[src/rtl/quick_sort_engine.sv]
// Iterative in-place quicksort over an internal array: explicit range stack,
// Lomuto partition, one compare/swap per clock.
module quick_sort_engine #(
  parameter int WORD_SIZE = 16,
  parameter int DEPTH     = 64,
  parameter int ADDR_W    = $clog2(DEPTH),
  parameter int STK_DEPTH = ADDR_W + 1
) (
  input  logic                 clk,
  input  logic                 rst_n,
  input  logic                 wr_en,
  input  logic [ADDR_W-1:0]    wr_addr,
  input  logic [WORD_SIZE-1:0] wr_data,
  input  logic [ADDR_W-1:0]    rd_addr,
  output logic [WORD_SIZE-1:0] rd_data,
  input  logic                 start,
  input  logic                 descending,
  input  logic [WORD_SIZE-1:0] lo,
  input  logic [WORD_SIZE-1:0] hi,
  output logic                 busy,
  output logic                 done,
  output logic                 err
);

  // state | meaning
  // IDLE  | waiting for start; host owns the array
  // CHECK | validate captured range, seed the stack
  // POP   | fetch next range or finish when stack empty
  // LDPIV | latch pivot = mem[h]
  // SCAN  | one j per cycle, swap keys on the pivot's side
  // FSWAP | move pivot into its final slot i
  // PUSH  | push sub-ranges of size >= 2, larger first
  // FIN   | one-cycle done pulse, release busy
  typedef enum logic [2:0] {IDLE, CHECK, POP, LDPIV, SCAN, FSWAP, PUSH, FIN} state_t;

  localparam int SP_W = $clog2(STK_DEPTH + 1);
  localparam int STK_N = 2 ** SP_W;

  logic [WORD_SIZE-1:0] mem [DEPTH];
  logic [ADDR_W-1:0]    stk_lo [STK_N];
  logic [ADDR_W-1:0]    stk_hi [STK_N];

  state_t               state;
  logic                 desc_q;
  logic [WORD_SIZE-1:0] lo_q, hi_q, pivot;
  logic [ADDR_W-1:0]    l_q, h_q, i_q, j_q;
  logic [SP_W-1:0]      sp;

  logic                 take;
  logic                 swap_en;
  logic [ADDR_W-1:0]    swap_b;
  logic [ADDR_W:0]      left_sz, right_sz;
  logic                 push_l, push_r, stk_ovf;
  logic [SP_W:0]        sp_next;

  always_comb begin
    take     = desc_q ? (mem[j_q] > pivot) : (mem[j_q] < pivot);
    swap_en  = ((state == SCAN) && take) || (state == FSWAP);
    swap_b   = (state == FSWAP) ? h_q : j_q;
    // i lies in [l,h] after partition, so neither difference can wrap
    left_sz  = {1'b0, i_q} - {1'b0, l_q};
    right_sz = {1'b0, h_q} - {1'b0, i_q};
    push_l   = left_sz >= (ADDR_W+1)'(2);
    push_r   = right_sz >= (ADDR_W+1)'(2);
    sp_next  = {1'b0, sp} + (SP_W+1)'(push_l) + (SP_W+1)'(push_r);
    stk_ovf  = sp_next > (SP_W+1)'(STK_DEPTH);
  end

  always_ff @(posedge clk) begin
    if (wr_en && !busy) begin
      mem[wr_addr] <= wr_data;
    end else if (swap_en) begin
      mem[i_q]    <= mem[swap_b];
      mem[swap_b] <= mem[i_q];
    end
  end

  always_ff @(posedge clk or negedge rst_n) begin
    if (!rst_n) begin
      state   <= IDLE;
      busy    <= 1'b0;
      done    <= 1'b0;
      err     <= 1'b0;
      rd_data <= '0;
      desc_q  <= 1'b0;
      lo_q    <= '0;
      hi_q    <= '0;
      pivot   <= '0;
      l_q     <= '0;
      h_q     <= '0;
      i_q     <= '0;
      j_q     <= '0;
      sp      <= '0;
      for (int k = 0; k < STK_N; k++) begin
        stk_lo[k] <= '0;
        stk_hi[k] <= '0;
      end
    end else begin
      done <= 1'b0;
      if (!busy) rd_data <= mem[rd_addr];
      case (state)
        IDLE: begin
          if (start) begin
            lo_q   <= lo;
            hi_q   <= hi;
            desc_q <= descending;
            err    <= 1'b0;
            sp     <= '0;
            busy   <= 1'b1;
            state  <= CHECK;
          end
        end
        CHECK: begin
          if (hi_q >= WORD_SIZE'(DEPTH)) begin
            err   <= 1'b1;
            state <= FIN;
          end else if (lo_q >= hi_q) begin
            state <= FIN;
          end else begin
            stk_lo[0] <= lo_q[ADDR_W-1:0];
            stk_hi[0] <= hi_q[ADDR_W-1:0];
            sp        <= SP_W'(1);
            state     <= POP;
          end
        end
        POP: begin
          if (sp == '0) begin
            state <= FIN;
          end else begin
            sp    <= sp - SP_W'(1);
            l_q   <= stk_lo[sp - SP_W'(1)];
            h_q   <= stk_hi[sp - SP_W'(1)];
            i_q   <= stk_lo[sp - SP_W'(1)];
            j_q   <= stk_lo[sp - SP_W'(1)];
            state <= LDPIV;
          end
        end
        LDPIV: begin
          pivot <= mem[h_q];
          state <= SCAN;
        end
        SCAN: begin
          if (take) i_q <= i_q + ADDR_W'(1);
          if (j_q == h_q - ADDR_W'(1)) state <= FSWAP;
          else j_q <= j_q + ADDR_W'(1);
        end
        FSWAP: state <= PUSH;
        PUSH: begin
          if (stk_ovf) begin
            err   <= 1'b1;
            state <= FIN;
          end else begin
            // larger range goes deeper so the smaller one is partitioned next
            if (push_l && push_r) begin
              if (left_sz >= right_sz) begin
                stk_lo[sp]            <= l_q;
                stk_hi[sp]            <= i_q - ADDR_W'(1);
                stk_lo[sp + SP_W'(1)] <= i_q + ADDR_W'(1);
                stk_hi[sp + SP_W'(1)] <= h_q;
              end else begin
                stk_lo[sp]            <= i_q + ADDR_W'(1);
                stk_hi[sp]            <= h_q;
                stk_lo[sp + SP_W'(1)] <= l_q;
                stk_hi[sp + SP_W'(1)] <= i_q - ADDR_W'(1);
              end
            end else if (push_l) begin
              stk_lo[sp] <= l_q;
              stk_hi[sp] <= i_q - ADDR_W'(1);
            end else if (push_r) begin
              stk_lo[sp] <= i_q + ADDR_W'(1);
              stk_hi[sp] <= h_q;
            end
            sp    <= sp_next[SP_W-1:0];
            state <= POP;
          end
        end
        FIN: begin
          done  <= 1'b1;
          busy  <= 1'b0;
          state <= IDLE;
        end
        default: state <= IDLE;
      endcase
    end
  end

endmodule

[config.mk]
export PLATFORM = asap7
export DESIGN_NAME = quick_sort_engine
export DESIGN_NICKNAME = d
export VERILOG_FILES = /design/src/rtl/quick_sort_engine.sv
export SDC_FILE = /design/constraint.sdc
export NUM_CORES = 2
export LEC_CHECK = 0
export ABC_CLOCK_PERIOD_IN_PS = 1390
export BUFFER_PORTS_ARGS = -buffer_cell BUFx2_ASAP7_75t_R
export CAP_MARGIN = 20
export CORE_MARGIN = 2
export CORE_UTILIZATION = 55
export CORNER = WC
export DETAILED_ROUTE_END_ITERATION = 6
export GPL_ROUTABILITY_DRIVEN = 0
export HOLD_SLACK_MARGIN = 3.0
export PLACE_DENSITY = 0.87
export SETUP_SLACK_MARGIN = 50.0
export SYNTH_ARGS = -nofsm -noshare
export SYNTH_HDL_FRONTEND = slang
export SYNTH_SLANG_ARGS = --single-unit
[constraint.sdc]
# times in ps, capacitances in fF
create_clock -name clk -period 1390 [get_ports clk]
set_clock_uncertainty 15 [all_clocks]
set_input_delay 278 -clock clk [delete_from_list [all_inputs] [get_ports clk]]
set_output_delay 278 -clock clk [all_outputs]
set_load 0.5 [all_outputs]
* After elaboration in Yosys (flattened, before gate mapping)
Memories as Yosys holds them, arrays and structs flattened. A register that Yosys moved wholly into a read port is not among the register bits.
Index checks and enable logic that the tools add are counted.
** Storage, ports and cells
- Output and inout port bits :: 19
- Memory bits (read-only) :: 0
- Memories kept :: 1
- Latch bits :: 0
- Flip-flop bits (word level) :: 162
- Logic and storage cells :: 174
- Memory bits (writable) :: 1024
** Operators by class
- Reduce and logical (&&, ||, !) cells :: 29
- $lt $le $gt $ge :: 13
- Divide/modulo/power cells :: 0
- Muxes and demuxes :: 69
- Bitwise operators :: 5
- Shift operators :: 0
- $mul :: 0
- Eq/ne operators :: 19
- Add/subtract/negate cells :: 10
** Memories
- mem :: depth 64, width 16, rd ports 5, clocked after memory_dff 2, wr ports 2, line 39 : logic [WORD_SIZE-1:0] mem [DEPTH];
** Operators with widths (number)
- two-way mux 48 bit :: 10
- bitwise mux 48 bit :: 8
- two-way mux 6 bit :: 15
- case mux 6 bit (2 select lines) :: 4
- binary-select mux 6 bit (select 3 bit) :: 2
- demux 6 bit (select 3 bit) :: 2
- two-way mux 3 bit :: 11
- case mux 3 bit (8 select lines) :: 1
- inequality test 2 bit (second input constant) :: 9
- greater-or-equal comparator 16 bit :: 1
- greater-or-equal comparator 16 x 7 -> 1 bit (second input constant) :: 1
- greater-than comparator 16 bit :: 1
- < comparator 16 bit :: 1
- two-way mux 16 bit :: 1
- OR reduction 16 bit :: 1
- greater-or-equal comparator 7 x 2 -> 1 bit (second input constant) :: 2
- subtractor 6 x 6 -> 7 bit :: 2
- adder 6 x 1 -> 6 bit (second input constant) :: 2
- == test 3 bit (second input constant) :: 4
- greater-or-equal comparator 4 bit (second input constant) :: 3
- two-way mux 1 bit :: 12
- inverter 3 -> 4 bit :: 3
- case mux 3 bit (4 select lines) :: 1
- subtractor 6 x 1 -> 6 bit (second input constant) :: 2
- 27 further kinds :: 46

* Depth between registers and ports, before layout
- Word-level depth :: 11
- Mapped depth :: 28
- Mapped depth without buffers :: 21

* Least setup slack after synthesis
Ideal clock, no wire load.
- Path kind :: register -> register
- Start :: reg h_q[0]
- End :: reg stk_lo[22] (netlist name)
- Required time :: 1337.1 ps
- Library setup time :: 37.9 ps
- Path slack :: -39.4 ps
- Stages on the path, launching flop included :: 29
- Arrival :: 1376.5 ps
- Path buffers :: 10
- Cell sequence :: DFFASRHQNx1 BUFx2 BUFx2 BUFx2 BUFx2 BUFx2 BUFx2 AND2x2 FAx1 INVx1 FAx1 FAx1 INVx1 FAx1 INVx1 FAx1 INVx1 OR5x1 BUFx2 BUFx2 FAx1 OR3x1 NAND2x1 INVx1 OA21x2 BUFx2 BUFx2 OA211x2 AOI21x1
** On the way
- Word-level cells in the longest chain between the ends :: 6
- Elaborated cells between the ends (all ways) :: 11
- Those cells by class :: add/sub (2); order compare (3); mux (2); bitwise (1); reduce/logical (3)
** RTL lines
- start: declaration :: line 46 : logic [ADDR_W-1:0] l_q, h_q, i_q, j_q;
- start signal: assignment :: line 132 : h_q <= stk_hi[sp - SP_W'(1)];
- subtractor 6 x 6 -> 7 bit * :: line 62 : right_sz = {1'b0, h_q} - {1'b0, i_q};
- greater-or-equal comparator 7 x 2 -> 1 bit :: line 64 : push_r = right_sz >= (ADDR_W+1)'(2);
- adder 4 x 1 -> 4 bit :: line 65 : sp_next = {1'b0, sp} + (SP_W+1)'(push_l) + (SP_W+1)'(push_r);
- greater-than comparator 4 x 3 -> 1 bit :: line 66 : stk_ovf = sp_next > (SP_W+1)'(STK_DEPTH);
- inverter 1 bit (no line)
- AND reduction 3 bit (no line)
- end signal: indexed assignment :: line 156 : stk_lo[sp] <= l_q;
- end signal: indexed assignment :: line 158 : stk_lo[sp + SP_W'(1)] <= i_q + ADDR_W'(1);
- end signal: indexed assignment :: line 161 : stk_lo[sp] <= i_q + ADDR_W'(1);
- end: declaration :: line 40 : logic [ADDR_W-1:0] stk_lo [STK_N];
Every way passes the cells marked *; elsewhere a longest branch is shown, timed or not.
A chain may end at the register's enable or synchronous reset.

==> reports/qor.txt <==
==========================================================================================
Run status                                                                    finished with violations
Violations in the final reports                                                 slew limit
First-pass GRT wire length                                                      110,000 µm
CTS root buffer                                                               BUFx16f_ASAP7_75t_R
Number of warning messages in the yosys log                                              1
Avg Cell Area, Syn                                                               0.117 µm²
Number of nets with antenna violations after detailed routing                            0
Die W                                                                              62.2 µm
Critical path startpoint                                                      j_q[0]$_DFFE_PN0P_
Critical path class                                                           register to register
Clock sinks                                                                          1,218
#FFs+latches synth                                                                   1,218
Worst relative slew slack                                                          -0.0417
Share of synthesized cell area in full adder, half adder and majority cells        0.00177
Combined area of the multi-input logic cells                                   0.00129 mm²
GR Util M2                                                                           0.418
Number of instances in the synthesized netlist                                      15,900
Max-capacitance violation count                                                          0
Clk pin slew, worst setup/hold paths                                                 23 ps
Overall die area                                                               0.00386 mm²
Register area                                                                      372 µm²
Number of buffers created by CTS                                                        82
Critical Path End Type                                                            register
Number of antenna cells inserted                                                         0
Final Instance Area                                                            0.00185 mm²
Initial standard-cell utilization of the core                                        0.555
Net count reported at finish                                                        14,800
Pwr per Cell Area                                                              5690 mW/mm²
Most used flip-flop cell after synthesis                                      DFFHQNx1_ASAP7_75t_R
Compound-cell area share of the yosys netlist                                        0.460
Count of distinct cell types in the synthesized netlist                                 53
Arrival @ worst endpoint                                                           1513 ps
Total global-route track usage                                                       0.240
Synth async-reset ratio                                                              0.159
Hold buffers post-CTS                                                                    0
Post-synthesis simple-gate area fraction                                             0.228
Slew @ Worst Pin                                                                    333 ps
Filler cells                                                                        15,700
Standard cell with the maximum stage delay on the critical path               AND2x2_ASAP7_75t_R
Initial DRC Count                                                                    9,391
PnR Total Power                                                                  10,500 µW
Synth Cell Area                                                                0.00186 mm²
Number of optimization iterations in the first detailed-route pass                       6
Final routed wirelength across all metal layers                                  83,500 µm
Period utilisation layout                                                            0.995
XOR/XNOR share of the synthesized area                                             0.00269
Worst Path Max Fanout                                                                   47
Placed Area                                                                    0.00180 mm²
Worst-skew pair later-pin latency                                                   183 ps
Final number of max-transition violations                                               55
Class of the tightest hold or removal check                                   register to register
Hold Slack                                                                         67.8 ps
Element type at the critical path start                                           register
Worst slack after detailed placement                                               84.7 ps
Via count of the first global-routing pass                                         151,000
Ratio of cells with drive above 1 in the final layout                                0.397
Die Y-Extent                                                                       62.2 µm
Buffers from clock root to sink, at most                                                 4
CTS tree                                                                             built
DPL Wire Length                                                                  55,700 µm
Min Clock Period, post-route                                                       1383 ps
Drt via density                                                                       12.4
Most used routing layer                                                                 M2
Most common cell after layout, fill and taps aside                            AO21x1_ASAP7_75t_R
Port-buffer cells                                                                       83
Vias                                                                               191,000
Fmax                                                                               723 MHz
Pin count of the biggest net entering global routing                                   105
Average routed wire per standard cell                                              5.39 µm
Overflow after GRT                                                                       0
Boundary pin count                                                                      84
IR drop worst, VDD                                                                 4.13 mV
Final total negative setup slack                                                      0 ps
Setup repair after global routing missed its margin                                     no
Worst path most repeated cell                                                 BUFx6f_ASAP7_75t_R
Stage delay of the slowest cell on the critical path                                123 ps
Count of buffer and inverter cells on the critical path                                  6
Most used cells in the layout excluding fill and tap cells                    AO21x1_ASAP7_75t_R (1,945), OA211x2_ASAP7_75t_R (1,583), AND2x2_ASAP7_75t_R (1,327), DFFHQNx1_ASAP7_75t_R (1,024), NAND2x1_ASAP7_75t_R (866)
M3 usage in global routing                                                           0.401
Final Hold Violating Endpoints                                                           0
Proportion of synthesized chip area in sequential cells                              0.200
Dominant combinational cell family by area after synthesis                    compound AO/OA/AOI/OAI gates
GRT M4 Usage                                                                         0.219
Post-layout worst setup margin                                                     6.84 ps
Cell family contributing the most delay on the critical path                  compound AO/OA/AOI/OAI gates
Number of DRC violations after detailed routing                                          0
H-Tree Depth                                                                             3
List of cells traversed by the critical path                                  BUFx6f -> INVx13 -> BUFx6f -> BUFx3 -> AO21x1 -> AO22x1 -> OR4x1 -> NAND3x1 -> AND3x1 -> AO32x1 -> AO21x1 -> AO221x1 -> AO211x2 -> AO31x2 -> BUFx6f -> AND2x2 -> BUFx2 -> OA31x2 -> OA21x2
Area overhead of the layout relative to synthesis                                  -0.692%
Final Setup Violations                                                                   0
Standard cell core area                                                        0.00335 mm²
Critical path data required time                                                   1519 ps
# rows                                                                                 214
Startpoint of the most critical hold path                                     err$_DFFE_PN0P_
Static leakage                                                                     21.9 µW
RR Startpoint                                                                 j_q[0]$_DFFE_PN0P_
==========================================================================================
## metal layers
layer / wire length [µm] / vias to the layer above
M4: 22700 / 9723
M5: 10400 / 2519
M3: 31400 / 31200
M1: - / 56300
M6: 3010 / 128
M7: 92 / -
M2: 15900 / 91700
## power by group
| group | switching [µW] | internal, µW | total [µW] |
|---|---|---|---|
| clock network | 353 | 554 | 908 |
| logic | 4310 | 3160 | 7480 |
| registers | 626 | 1490 | 2120 |
## cells by family (layout without fill, tap and decap cells)
kind of cell / after synthesis / in the layout
buffers and inverters: 2954 / 1726
other: 1 / 194
xor gates and xnor gates: 31 / 31
DFF: 1218 / 1218
and+or+nand+nor: 4770 / 4770
AOI/OAI and AO/OA: 6868 / 6868
adders and majority gates: 19 / 19
## layout make-up
type	count	area share
multi-input combinational	11700	0.698
sequential	1218	0.201
timing repair buffer	851	0.0433
clock buffer	120	0.0234
inverter	734	0.0179
tap	644	0.0102
tie	194	0.00459
clock inverter	21	0.00155
## timing repair
action / in CTS / in global routing
setup buffers: 0 / 0
resized for setup: 0 / 18
endpoints found under the hold margin: 0 / 0
setup endpoints to repair: 0 / 93
## registers in the layout, indices dropped and copies added, names as in the netlist, 3 cells and up
| register | cells |
|---|---|
| mem | 1024 |
| stk_hi | 48 |
| stk_lo | 48 |
| hi_q | 16 |
| lo_q | 16 |
| pivot | 16 |
| rd_data | 16 |
| h_q | 6 |
| i_q | 6 |
| j_q | 6 |
| l_q | 6 |
| sp | 3 |
| state | 3 |
## synth_stat cells, types with 18 or more instances
cell | number | area (µm²)
BUFx2_ASAP7_75t_R | 1980 | 144
AO21x1_ASAP7_75t_R | 1963 | 172
OA211x2_ASAP7_75t_R | 1583 | 185
AND2x2_ASAP7_75t_R | 1328 | 116
DFFHQNx1_ASAP7_75t_R | 1024 | 299
NAND2x1_ASAP7_75t_R | 867 | 75.8
INVx1_ASAP7_75t_R | 733 | 32.1
AND3x1_ASAP7_75t_R | 695 | 60.8
OR3x1_ASAP7_75t_R | 672 | 58.8
OA21x2_ASAP7_75t_R | 659 | 67.3
AO221x1_ASAP7_75t_R | 499 | 72.8
OA31x2_ASAP7_75t_R | 456 | 99.7
OR2x2_ASAP7_75t_R | 429 | 37.5
OR4x1_ASAP7_75t_R | 421 | 43.0
AO22x1_ASAP7_75t_R | 332 | 43.6
OAI22x1_ASAP7_75t_R | 316 | 46.1
NOR2x1_ASAP7_75t_R | 305 | 26.7
AOI21x1_ASAP7_75t_R | 198 | 23.1
BUFx3_ASAP7_75t_R | 195 | 17.1
DFFASRHQNx1_ASAP7_75t_R | 194 | 73.5
AOI211x1_ASAP7_75t_R | 161 | 28.2
OAI21x1_ASAP7_75t_R | 117 | 13.6
AOI221x1_ASAP7_75t_R | 115 | 23.5
AOI22x1_ASAP7_75t_R | 96 | 14.0
OA22x2_ASAP7_75t_R | 94 | 13.7
OA222x2_ASAP7_75t_R | 76 | 13.3
AO211x2_ASAP7_75t_R | 67 | 15.6
AO31x2_ASAP7_75t_R | 54 | 12.6
AND4x1_ASAP7_75t_R | 33 | 3.37
AO32x1_ASAP7_75t_R | 32 | 3.73
XNOR2x2_ASAP7_75t_R | 23 | 3.69
BUFx4f_ASAP7_75t_R | 21 | 2.45
OA33x2_ASAP7_75t_R | 21 | 3.06
BUFx6f_ASAP7_75t_R | 19 | 2.77
AO222x2_ASAP7_75t_R | 18 | 3.15
## worst paths after layout
| path | slack [ps] | end | cells past startpoint |
|---|---|---|---|
| max | 7 | mem[16][11]$_DFFE_PP_ | 19 |
| min | 68 | err$_DFFE_PN0P_ | 1 |
| max reg2reg | 7 | mem[16][11]$_DFFE_PP_ | 19 |
| min reg2reg | 68 | err$_DFFE_PN0P_ | 1 |
| max in group asynchronous | 1030 | pivot[13]$_DFFE_PN0P_ | 2 |
| min in group asynchronous | 112 | stk_hi[46]$_DFFE_PN0P_ | 1 |
## through the flow
| stage | utilization | instances |
|---|---|---|
| 3_3_place_gp | 0.537 | 15300 |
| 6_report | 0.551 | 15500 |
| 3_5_place_dp | 0.537 | 15300 |
| 4_1_cts | 0.551 | 15500 |
| 5_1_grt | 0.551 | 15500 |
| 2_1_floorplan | - | 16100 |
Power figures use the tool's default switching activity.
